==> src/rtl/output_port_arbiter_if.sv <==
// rtl/output_port_arbiter_if.sv - input-unit, downstream and status signals of one router output port
interface output_port_arbiter_if;
  logic [4:0]   req;
  logic [4:0]   push_i;
  logic [319:0] flits_in;
  logic         ds_ready;
  logic [4:0]   vc_grant;
  logic [4:0]   st_ack;
  logic [63:0]  flit_out;
  logic         push_out;
  logic         busy;
  logic         wd_err;

  modport master (
    output req, push_i, flits_in, ds_ready,
    input  vc_grant, st_ack, flit_out, push_out, busy, wd_err
  );

  modport slave (
    input  req, push_i, flits_in, ds_ready,
    output vc_grant, st_ack, flit_out, push_out, busy, wd_err
  );
endinterface

==> src/rtl/output_port_arbiter.sv <==
// rtl/output_port_arbiter.sv - round-robin packet-locking output port arbiter; XFER watchdog under OA_WATCHDOG_EN
module output_port_arbiter #(
  parameter int PKT_LEN = 4,
  parameter int TIMEOUT = 16
) (
  input  logic                  clk,
  input  logic                  reset,
  output_port_arbiter_if.slave  bus
);

  localparam int CW = $clog2(PKT_LEN + 1);

  typedef enum logic [1:0] {IDLE, GRANT, WAIT, XFER} state_t;

  state_t        state_q, state_n;
  logic [2:0]    win_q, win_n;
  logic [2:0]    ptr_q, ptr_n;
  logic [CW-1:0] cnt_q, cnt_n;
  logic [4:0]    vc_grant_q, vc_grant_n;
  logic [4:0]    st_ack_q, st_ack_n;
  logic [63:0]   flit_out_q, flit_out_n;
  logic          push_out_q, push_out_n;
  logic          busy_q, busy_n;
  logic          wd_err_q, wd_err_n;

  logic [2:0]    rr_win;
  logic          rr_found;
  logic [4:0]    win_onehot;
  logic [63:0]   sel_flit;
  logic          sel_push;
  logic [CW-1:0] cnt_inc;

`ifdef OA_WATCHDOG_EN
  localparam int IW = $clog2(TIMEOUT + 1);
  logic [IW-1:0] idle_q, idle_n;
`else
  logic unused_timeout;
  assign unused_timeout = ^TIMEOUT;
`endif

  // Scan starts just past the last winner, so it has lowest priority now
  always_comb begin
    rr_win   = ptr_q;
    rr_found = 1'b0;
    for (int k = 1; k <= 5; k++) begin
      int         idx;
      logic [2:0] i3;
      idx = int'(ptr_q) + k;
      if (idx >= 5) idx = idx - 5;
      i3 = 3'(idx);
      if (!rr_found && bus.req[i3]) begin
        rr_win   = i3;
        rr_found = 1'b1;
      end
    end
  end

  assign win_onehot = 5'b00001 << win_q;
  assign sel_flit   = bus.flits_in[{win_q, 6'b000000} +: 64];
  assign sel_push   = bus.push_i[win_q];
  assign cnt_inc    = cnt_q + 1'b1;

  always_comb begin
    state_n    = state_q;
    win_n      = win_q;
    ptr_n      = ptr_q;
    cnt_n      = cnt_q;
    vc_grant_n = 5'b00000;
    st_ack_n   = 5'b00000;
    flit_out_n = flit_out_q;
    push_out_n = 1'b0;
    wd_err_n   = 1'b0;
`ifdef OA_WATCHDOG_EN
    idle_n     = idle_q;
`endif
    case (state_q)
      IDLE: begin
        if (rr_found) begin
          win_n   = rr_win;
          ptr_n   = rr_win;
          state_n = GRANT;
        end
      end
      GRANT: begin
        vc_grant_n = win_onehot;
        state_n    = WAIT;
      end
      WAIT: begin
        // Downstream credit is reserved here; XFER never looks at ds_ready
        if (bus.ds_ready) begin
          st_ack_n = win_onehot;
          cnt_n    = '0;
          state_n  = XFER;
`ifdef OA_WATCHDOG_EN
          idle_n   = '0;
`endif
        end
      end
      XFER: begin
        if (sel_push) begin
          flit_out_n = sel_flit;
          push_out_n = 1'b1;
          cnt_n      = cnt_inc;
`ifdef OA_WATCHDOG_EN
          idle_n     = '0;
`endif
          if (sel_flit[63:62] == 2'b10 || cnt_inc == CW'(PKT_LEN)) state_n = IDLE;
        end
`ifdef OA_WATCHDOG_EN
        else if (idle_q + 1'b1 == IW'(TIMEOUT)) begin
          wd_err_n = 1'b1;
          idle_n   = '0;
          state_n  = IDLE;
        end else begin
          idle_n = idle_q + 1'b1;
        end
`endif
      end
      default: state_n = IDLE;
    endcase
    busy_n = (state_n != IDLE);
  end

  always_ff @(posedge clk) begin
    if (reset) begin
      state_q    <= IDLE;
      win_q      <= 3'd0;
      ptr_q      <= 3'd4;
      cnt_q      <= '0;
      vc_grant_q <= 5'b00000;
      st_ack_q   <= 5'b00000;
      flit_out_q <= 64'd0;
      push_out_q <= 1'b0;
      busy_q     <= 1'b0;
      wd_err_q   <= 1'b0;
`ifdef OA_WATCHDOG_EN
      idle_q     <= '0;
`endif
    end else begin
      state_q    <= state_n;
      win_q      <= win_n;
      ptr_q      <= ptr_n;
      cnt_q      <= cnt_n;
      vc_grant_q <= vc_grant_n;
      st_ack_q   <= st_ack_n;
      flit_out_q <= flit_out_n;
      push_out_q <= push_out_n;
      busy_q     <= busy_n;
      wd_err_q   <= wd_err_n;
`ifdef OA_WATCHDOG_EN
      idle_q     <= idle_n;
`endif
    end
  end

  assign bus.vc_grant = vc_grant_q;
  assign bus.st_ack   = st_ack_q;
  assign bus.flit_out = flit_out_q;
  assign bus.push_out = push_out_q;
  assign bus.busy     = busy_q;
  assign bus.wd_err   = wd_err_q;

endmodule

==> src/flat_wrapper.sv <==
// flat-port wrapper written by rule: the top's interface ports become plain ports
module output_port_arbiter_flat 
#(
  parameter int PKT_LEN = 4,
  parameter int TIMEOUT = 16
)
  (clk, reset, bus_req, bus_push_i, bus_flits_in, bus_ds_ready, bus_vc_grant, bus_st_ack, bus_flit_out, bus_push_out, bus_busy, bus_wd_err);
  output_port_arbiter_if bus_i ();
  input  logic clk;
  input  logic reset;
  input wire logic [$bits(bus_i.req)-1:0] bus_req;
  input wire logic [$bits(bus_i.push_i)-1:0] bus_push_i;
  input wire logic [$bits(bus_i.flits_in)-1:0] bus_flits_in;
  input wire logic [$bits(bus_i.ds_ready)-1:0] bus_ds_ready;
  output wire logic [$bits(bus_i.vc_grant)-1:0] bus_vc_grant;
  output wire logic [$bits(bus_i.st_ack)-1:0] bus_st_ack;
  output wire logic [$bits(bus_i.flit_out)-1:0] bus_flit_out;
  output wire logic [$bits(bus_i.push_out)-1:0] bus_push_out;
  output wire logic [$bits(bus_i.busy)-1:0] bus_busy;
  output wire logic [$bits(bus_i.wd_err)-1:0] bus_wd_err;
  assign bus_i.req = bus_req;
  assign bus_i.push_i = bus_push_i;
  assign bus_i.flits_in = bus_flits_in;
  assign bus_i.ds_ready = bus_ds_ready;
  assign bus_vc_grant = bus_i.vc_grant;
  assign bus_st_ack = bus_i.st_ack;
  assign bus_flit_out = bus_i.flit_out;
  assign bus_push_out = bus_i.push_out;
  assign bus_busy = bus_i.busy;
  assign bus_wd_err = bus_i.wd_err;
  output_port_arbiter #(.PKT_LEN(PKT_LEN), .TIMEOUT(TIMEOUT)) u_core (.clk(clk), .reset(reset), .bus(bus_i));
endmodule
==> config.mk <==
export PLATFORM = asap7
export DESIGN_NAME = output_port_arbiter_flat
export DESIGN_NICKNAME = d
export VERILOG_FILES = /design/src/rtl/output_port_arbiter_if.sv /design/src/rtl/output_port_arbiter.sv /design/src/flat_wrapper.sv
export SDC_FILE = /design/constraint.sdc
export NUM_CORES = 1
export LEC_CHECK = 0
export ABC_AREA = 1
export BUFFER_PORTS_ARGS = -buffer_cell BUFx2_ASAP7_75t_R
export CAP_MARGIN = 15
export CORE_MARGIN = 2
export CORE_UTILIZATION = 30
export CORNER = TC
export CTS_BUF_LIST = BUFx8_ASAP7_75t_R
export CTS_CLUSTER_DIAMETER = 10
export CTS_CLUSTER_SIZE = 14
export DETAILED_ROUTE_END_ITERATION = 16
export PLACE_DENSITY = 0.56
export SYNTH_ARGS = -nofsm -noshare
export SYNTH_HDL_FRONTEND = slang
export SYNTH_SLANG_ARGS = --single-unit
==> constraint.sdc <==
# times in ps, capacitances in fF
create_clock -name clk -period 733 [get_ports clk]
set_input_delay 109.95 -clock clk [delete_from_list [all_inputs] [get_ports clk]]
set_output_delay 109.95 -clock clk [all_outputs]
set_load 2 [all_outputs]
==> results.json, run 1 <==
{
  "synth-xor-area-share_pct": 0.5552,
  "drv_cap": 0,
  "synth_seq_cells": 85,
  "synth_cells": 732,
  "drt_first_iter_violations": 246,
  "drive_above_1_share_pct": 53.16,
  "n_antenna_cell": 0,
  "io_pins": 410,
  "endpoint_kind": "register",
  "drc": 0,
  "worstHoldPathCells": 1,
  "crit_arrival_ps": 541,
  "worst_slack_ps": 235.0,
  "synth-compound-area-share_pct": 51.76,
  "status": "finished, final reports clean",
  "slew_headroom_pct": 10.02,
  "io_buffer_count": 408,
  "area_delta_synth_final_pct": 34.63,
  "finalCritPeriodShare_pct": 67.94,
  "layout.cells.non_filler": 1219,
  "yosysMostFrequentCell": "AO22x1",
  "hold_viol_final": 0,
  "rr_startpoint": "u_core.ptr_q[0]",
  "synth-main-ff-cell": "DFFHQNx1",
  "hold_path.class": "reg -> reg",
  "ys_top_cells_by_area": "DFFHQNx1, AO22x1, OA21x2, AO221x1, BUFx2",
  "wire_per_inst_um": 2.904,
  "place_area_um2": 118.0,
  "peakVddDrop_uv": 2128,
  "rsz0062_at_grt": "no",
  "grt_pass1_wl_um": 5078,
  "drv_slew": 0,
  "worst_pin_slew_ps": 287.9,
  "yosysUniqueCellTypes": 30,
  "hold_path_startpoint": "u_core.bus.flit_out[62]",
  "synth_fa_ha_area_share_pct": 0,
  "synth-simple-area-share_pct": 8.573,
  "cts_buffers": 9,
  "worst_hold_path.endpoint": "u_core.bus.flit_out[62]",
  "crit_fanout": 75,
  "critical_path_class": "reg -> reg",
  "wirelength_um": 3540,
  "nets": 1421,
  "clk_pin_slew_ps": 18,
  "cts_max_level": 3,
  "critPathTopFamily": "simple AND/OR/NAND/NOR gates",
  "ys_warn_count": 1,
  "avgSynthCellArea_um2": 0.1220,
  "coreArea_um2": 292.1,
  "viasPerCell": 7.308,
  "seq_area_frac_synth_pct": 27.76,
  "cp_slowest_cell": "DFFHQNx1",
  "critPathMaxStageDelay_ps": 101,
  "grt_pass1_vias": 8249,
  "dpl_worst_slack_ps": 225.7,
  "power.density_mw_per_mm2": 6520,
  "design_area_um2": 120.2,
  "crit_chain": "NOR2x1 > BUFx3 > NAND2x1 > NAND2x1 > AOI21x1 > NOR2x1 > OAI21x1 > NOR2x2 > NAND3x2 > OAI21x1 > NOR2x1 > NAND2x1 > AOI21x1",
  "vias": 8908,
  "syn_nets": 1065,
  "power_leakage_nw": 106.5,
  "required_ps": 776,
  "grt.overflow.total": 0,
  "rr_worst_depth": 13,
  "worst_r2r_endpoint": "u_core.win_q[2]",
  "syn_area_um2": 89.29,
  "critPathBufInv": 1,
  "fp-row-count": 63,
  "cts.path.max_buffers": 2,
  "die_h_um": 21.25,
  "dp_hpwl_um": 2774,
  "tns_ps": 0,
  "clockRootBuffer": "BUFx8",
  "synth_common_cells": "AO22x1, OA21x2, INVx1, DFFHQNx1, BUFx2",
  "hold_buffers": 0,
  "yosys.area.top_type_share_pct": 27.76,
  "cts_tree": "done",
  "fin_util_pct": 41.16,
  "routabilityCongestion": 0.5857,
  "yosys.area.top_type": "DFFHQNx1",
  "firstDrtPassIters": 6,
  "grt_max_degree": 76,
  "fin_skew_ps": 3.039,
  "post_cts.repair.setup_buffers": 0,
  "cts_sinks": 85,
  "die_width_um": 21.25,
  "startpoint_type": "register",
  "cts_resized": 0,
  "rrSetupSlack_ps": 235,
  "start_util_pct": 30.57,
  "ant_nets": 0,
  "async_reset_ff_share_pct": 0,
  "dp.cells": 1203,
  "clk_latency_ps": 55,
  "synth_comb_area_leader": "compound AO/OA/AOI/OAI gates",
  "layout_min_cycle_time_ps": 498.0,
  "fmax_ghz": 2.008,
  "setup_viol": 0,
  "grt.total_usage_pct": 9.020,
  "die_area_um2": 451.6
}
-- where the power goes --
group	total [mW]	switching (mW)	internal, mW
logic	0.493	0.264	0.229
registers	0.189	0.0149	0.174
clock network	0.102	0.0517	0.0498
-- layer usage --
layer	up-vias	share of wire, %	track usage [%]	routed length (um)
M4	312	12	4.641	438
M6	0	0	0	0
M1	3389	-	-	-
M2	4500	34	17.47	1188
M7	-	0	0	0
M5	0	13	7.242	463
M3	707	41	15.61	1449
-- cells in the final DEF (no fill, tap or decap), types with 2 or more instances in the layout --
master and count:
NAND2x1 28, BUFx3 7, AOI22x1 2, OA21x2 130
INVx4 2, NOR2x1 29, BUFx8 10, INVx3 2
AO22x1 131, AO21x1 13, AND3x1 13, AND2x2 7
OAI21x1 19, DFFHQNx1 84, INVx2 5, AO221x1 63
BUFx2 408, AOI21x1 22, INVx1 103
-- layout make-up --
| cell class | count | area, um^2 |
|---|---|---|
| timing repair buffer | 415 | 30.36 |
| clock inverter | 6 | 0.4666 |
| multi-input combinational | 469 | 54.37 |
| clock buffer | 10 | 1.750 |
| fill | 1670 | 171.9 |
| inverter | 107 | 4.753 |
| sequential | 85 | 24.80 |
| tie | 1 | 0.04374 |
| tap | 126 | 3.674 |
-- metrics by stage --
stage / power [mW] / hold WS, ps
4_1_cts: 0.7884 / 54.29
6_report: 0.7838 / 53.90
3_5_place_dp: 0.6888 / 54.26
3_3_place_gp: 0.6891 / 53.50
2_1_floorplan: 0.6068 / 51.39
5_1_grt: 0.8180 / 56.44
-- kinds of logic (layout without fill, tap and decap cells) --
family | after synthesis | after routing
other cells | 1 | 1
compound gates | 383 | 383
flops | 85 | 85
buf+inv | 177 | 538
xor+xnor | 3 | 3
simple gates | 83 | 83
-- worst register-to-register path, delay by kind of cell (launching register included) --
family                 cells  stage delay (ps)
buffers and inverters      1               63
and+or+nand+nor            8              236
AOI/OAI and AO/OA          4               85
DFF                        1              101
-- worst max-delay path by stage --
stage               startpoint         endpoint  slack (ps)  cells past startpoint
2_1_floorplan  u_core.ptr_q[2]  u_core.win_q[2]         393                     12
3_3_place_gp   u_core.ptr_q[0]  u_core.ptr_q[2]         237                     13
6_report       u_core.ptr_q[0]  u_core.win_q[2]         235                     13
5_1_grt        u_core.ptr_q[0]  u_core.win_q[2]         198                     13
3_5_place_dp   u_core.ptr_q[0]  u_core.ptr_q[2]         226                     13
4_1_cts        u_core.ptr_q[0]  u_core.win_q[2]         228                     13
-- sequential cells by signal (all words and copies together) (netlist names) --
register / count
u_core.bus.busy: 1
u_core.bus.flit_out: 64
u_core.bus.push_out: 1
u_core.bus.st_ack: 5
u_core.bus.vc_grant: 5
u_core.cnt_q: 3
u_core.ptr_q: 3
u_core.state_q: 2
u_core.win_q: 1
Power figures use the tool's default switching activity.
==> run 2: changes to the inputs <==
Settings changed: PLACE_DENSITY 0.56 to 0.58.
Clock period 733 ps to 440 ps, I/O delays scaled along.
==> results.json, run 2 (same netlist as run 1, synthesis figures left out) <==
{
  "dpl_worst_slack_ps": 40.93,
  "peakVddDrop_uv": 3752,
  "n_antenna_cell": 0,
  "io_buffer_count": 408,
  "worst_r2r_endpoint": "u_core.win_q[2]",
  "clk_latency_ps": 56,
  "worst_slack_ps": 34.31,
  "coreArea_um2": 292.1,
  "rrSetupSlack_ps": 34,
  "rr_worst_depth": 12,
  "crit_arrival_ps": 446,
  "grt_pass1_wl_um": 5038,
  "finalCritPeriodShare_pct": 92.20,
  "routabilityCongestion": 0.5857,
  "drv_cap": 0,
  "drc": 0,
  "io_pins": 410,
  "post_cts.repair.setup_buffers": 0,
  "power_leakage_nw": 108.8,
  "fin_skew_ps": 4.091,
  "worstHoldPathCells": 2,
  "grt.overflow.total": 0,
  "status": "finished, final reports clean",
  "hold_buffers": 0,
  "m2Wirelength_um": 1197,
  "die_width_um": 21.25,
  "cts_resized": 0,
  "mostFrequentLayoutCells": "BUFx2, AO22x1, OA21x2, INVx1, DFFHQNx1",
  "viasPerCell": 7.284,
  "grt_max_degree": 74,
  "wire_per_inst_um": 2.864,
  "cts_sinks": 85,
  "dp_hpwl_um": 2866,
  "ant_nets": 0,
  "largest_register_ffs": 64,
  "power.density_mw_per_mm2": 10840,
  "hold_path_startpoint": "reset",
  "start_util_pct": 30.57,
  "die_area_um2": 451.6,
  "startpoint_type": "register",
  "endpoint_kind": "register",
  "drt_first_iter_violations": 245,
  "grt.total_usage_pct": 8.924,
  "tns_ps": 0,
  "hold_viol_final": 0,
  "fmax_ghz": 2.465,
  "setup_viol": 0,
  "worst_hold_path.endpoint": "u_core.ptr_q[0]",
  "clockRootBuffer": "BUFx8",
  "fp-row-count": 63,
  "hold_path.class": "in -> reg",
  "worst_pin_slew_ps": 144.4,
  "nets": 1432,
  "wl_m3_um": 1430,
  "critical_path_class": "reg -> reg",
  "area_delta_synth_final_pct": 35.94,
  "cts_max_level": 3,
  "slew_headroom_pct": 54.88,
  "crit_fanout": 7,
  "drive_above_1_share_pct": 53.67,
  "clk_pin_slew_ps": 20,
  "cts.path.max_buffers": 2,
  "rr_startpoint": "u_core.ptr_q[0]",
  "wirelength_um": 3520,
  "cts_tree": "done",
  "layout_min_cycle_time_ps": 405.7,
  "cts_buffers": 9,
  "rsz0062_at_grt": "no",
  "vias": 8952,
  "drv_slew": 0,
  "firstDrtPassIters": 5,
  "wl_m4_um": 414,
  "grt_pass1_vias": 8219,
  "die_h_um": 21.25,
  "layout_commonest_cell": "BUFx2",
  "required_ps": 480
}
[run 2: worst max-delay path, stage by stage (launching register included)]
cell,delay (ps)
DFFHQNx1,85
NOR2x1,49
NAND2x1,42
NAND2x1,23
AOI21x1,22
NOR2x1,19
OAI21x1,23
NOR2x2,29
NAND3x2,21
OAI21x1,26
NOR2x1,18
NAND2x1,16
AOI21x1,14
[run 2: per-layer routing]
metal	vias up	share of wire, %	track usage (%)
M7	-	0	0
M3	694	41	15.33
M4	321	12	4.504
M1	3410	-	-
M6	0	0	0
M5	0	14	7.233
M2	4527	34	17.43
[run 2: worst max path at each step]
stage / startpoint / endpoint
after floorplan: u_core.ptr_q[2] / u_core.win_q[2]
after global placement: u_core.ptr_q[0] / u_core.ptr_q[2]
after detailed placement: u_core.ptr_q[0] / u_core.ptr_q[2]
after CTS: u_core.ptr_q[0] / u_core.win_q[2]
after global routing: u_core.ptr_q[0] / u_core.win_q[2]
final: u_core.ptr_q[0] / u_core.win_q[2]
[run 2: final cells by class]
type	instances	area, um^2
clock inverter	5	0.4374
sequential	85	24.80
multi-input combinational	469	54.37
tie	1	0.04374
timing repair buffer	426	31.55
inverter	107	4.753
fill	1543	170.7
clock buffer	10	1.750
tap	126	3.674
[run 2: power breakdown]
group | total, mW | switching, mW | internal [mW]
registers | 0.306 | 0.0164 | 0.290
logic | 0.839 | 0.452 | 0.387
clock network | 0.170 | 0.0873 | 0.0829
total | 1.32 | 0.556 | 0.760
[run 2: metrics by stage]
step	cells	power (mW)	instance area, um^2	hold slack [ps]	utilization (%)
after floorplan	732	1.011	89.29	51.39	-
after global placement	1214	1.158	119.2	53.57	40.81
after detailed placement	1214	1.157	119.2	53.76	40.81
after CTS	1229	1.323	121.4	40.19	41.55
after global routing	1229	1.371	121.4	41.60	41.55
final	1229	1.315	121.4	42.09	41.55
==> run 3: changes to the inputs <==
Settings changed: PLACE_DENSITY 0.58 to 0.56.
Clock period 440 ps to 520 ps, I/O delays scaled along.
==> results.json, run 3 (same netlist as run 1, synthesis figures left out) <==
{
  "fin_skew_ps": 4.830,
  "io_pins": 410,
  "mostFrequentLayoutCells": "BUFx2, AO22x1, OA21x2, INVx1, DFFHQNx1",
  "power_leakage_nw": 107.9,
  "cts_sinks": 85,
  "rr_worst_depth": 10,
  "peakVddDrop_uv": 2892,
  "die_h_um": 21.25,
  "largest_register_ffs": 64,
  "slew_headroom_pct": 21.17,
  "place_area_um2": 118.6,
  "grt_pass1_vias": 8214,
  "io_buffer_count": 408,
  "cts.path.max_buffers": 2,
  "post_cts.repair.setup_buffers": 0,
  "dp_hpwl_um": 2843,
  "hold_ws_ps": 52.77,
  "die_area_um2": 451.6,
  "drv_cap": 0,
  "endpoint_kind": "register",
  "worstHoldPathCells": 2,
  "grt_pass1_wl_um": 5078,
  "cts_tree": "done",
  "power.switching_fraction_pct": 42.68,
  "wirelength_um": 3531,
  "hold_buffers": 0,
  "layout_min_cycle_time_ps": 448.0,
  "start_util_pct": 30.57,
  "drv_slew": 0,
  "grt.total_usage_pct": 9.012,
  "crit_fanout": 61,
  "n_antenna_cell": 0,
  "power_frac_clock_pct": 13.0,
  "design_area_um2": 120.8,
  "fin_util_pct": 41.37,
  "tns_ps": 0,
  "cts_max_level": 3,
  "clk_latency_ps": 56,
  "fill_cells": 1602,
  "firstDrtPassIters": 4,
  "grt.overflow.total": 0,
  "die_width_um": 21.25,
  "viasPerCell": 7.266,
  "clockRootBuffer": "BUFx8",
  "coreArea_um2": 292.1,
  "finalCritPeriodShare_pct": 86.16,
  "drive_above_1_share_pct": 53.41,
  "ant_nets": 0,
  "p_comb_share_pct": 63.6,
  "clk_pin_slew_ps": 21,
  "cts_resized": 0,
  "crit_arrival_ps": 491,
  "power.switching_uw": 473.5,
  "seqPwrFrac_pct": 23.4,
  "nets": 1427,
  "status": "finished, final reports clean",
  "routabilityCongestion": 0.5858,
  "p_int_uw": 635.9,
  "fmax_ghz": 2.232,
  "critical_path_class": "reg -> reg",
  "startpoint_type": "register",
  "fp-row-count": 63,
  "wire_per_inst_um": 2.882,
  "grt_max_degree": 74,
  "hold_viol_final": 0,
  "drc": 0,
  "hold_path.class": "in -> reg",
  "worst_pin_slew_ps": 252.3,
  "area_delta_synth_final_pct": 35.34,
  "vias": 8901,
  "setup_viol": 0,
  "drt_first_iter_violations": 245,
  "cts_buffers": 9,
  "required_ps": 563,
  "power.density_mw_per_mm2": 9182,
  "rsz0062_at_grt": "no",
  "layout_commonest_cell": "BUFx2"
}
==> run 3: cell count changes in the layout (fill, tap and decap cells not counted) <==
cell	before	now
INVx4	2	1
BUFx8	10	9
INVx1	102	103
BUFx3	15	11
INVx6	1	3
BUFx10	1	0
==> run 3: power by group through the flow <==
stage / combinational, mW / clock [mW] / sequential (mW)
2_1_floorplan: 0.592 / 0 / 0.263
3_3_place_gp: 0.710 / 0 / 0.267
3_5_place_dp: 0.709 / 0 / 0.268
4_1_cts: 0.710 / 0.148 / 0.260
5_1_grt: 0.745 / 0.154 / 0.260
6_report: 0.706 / 0.144 / 0.259
==> run 3: metal layers <==
| metal | track usage (%) | wire (um) |
|---|---|---|
| M2 | 17.97 | 1225 |
| M3 | 15.22 | 1412 |
| M4 | 4.947 | 441 |
| M5 | 6.820 | 450 |
| M6 | 0 | 0 |
| M7 | 0 | 0 |
==> run 3: final timing paths <==
kind / startpoint / end / slack [ps]
worst min register to register: u_core.bus.flit_out[62] / u_core.bus.flit_out[62] / 54
worst min-delay path: reset / u_core.win_q[2] / 53
worst max register to register: u_core.ptr_q[1] / u_core.bus.flit_out[11] / 72
worst max-delay path: u_core.ptr_q[1] / u_core.bus.flit_out[11] / 72
==> run 3: critical path, cell delays in order, from the launching register on <==
cell and delay (ps):
DFFHQNx1 51, BUFx3 33, NAND2x1 29, INVx2 64
AO22x1 41, OAI21x1 13, OAI21x1 22, AND2x2 39
BUFx6f 34, OA21x2 45, OA21x2 22
==> run 3: metrics by stage <==
stage	total power [mW]	std cells	setup slack (ps)
2_1_floorplan	0.8553	732	179.7
3_3_place_gp	0.9778	1209	90.38
3_5_place_dp	0.9762	1209	89.50
4_1_cts	1.118	1225	89.34
5_1_grt	1.159	1225	61.61
6_report	1.110	1225	71.99
==> run 3: area by class of cell <==
class / count / area, um^2 / area share, %
Tap cell: 126 / 3.674 / 3.041
Tie cell: 1 / 0.04374 / 0.03620
Timing Repair Buffer: 421 / 31.00 / 25.65
Inverter: 107 / 4.753 / 3.933
Clock inverter: 7 / 0.6269 / 0.5188
Clock buffer: 9 / 1.575 / 1.303
Sequential cell: 85 / 24.80 / 20.52
Multi-Input combinational cell: 469 / 54.37 / 44.99
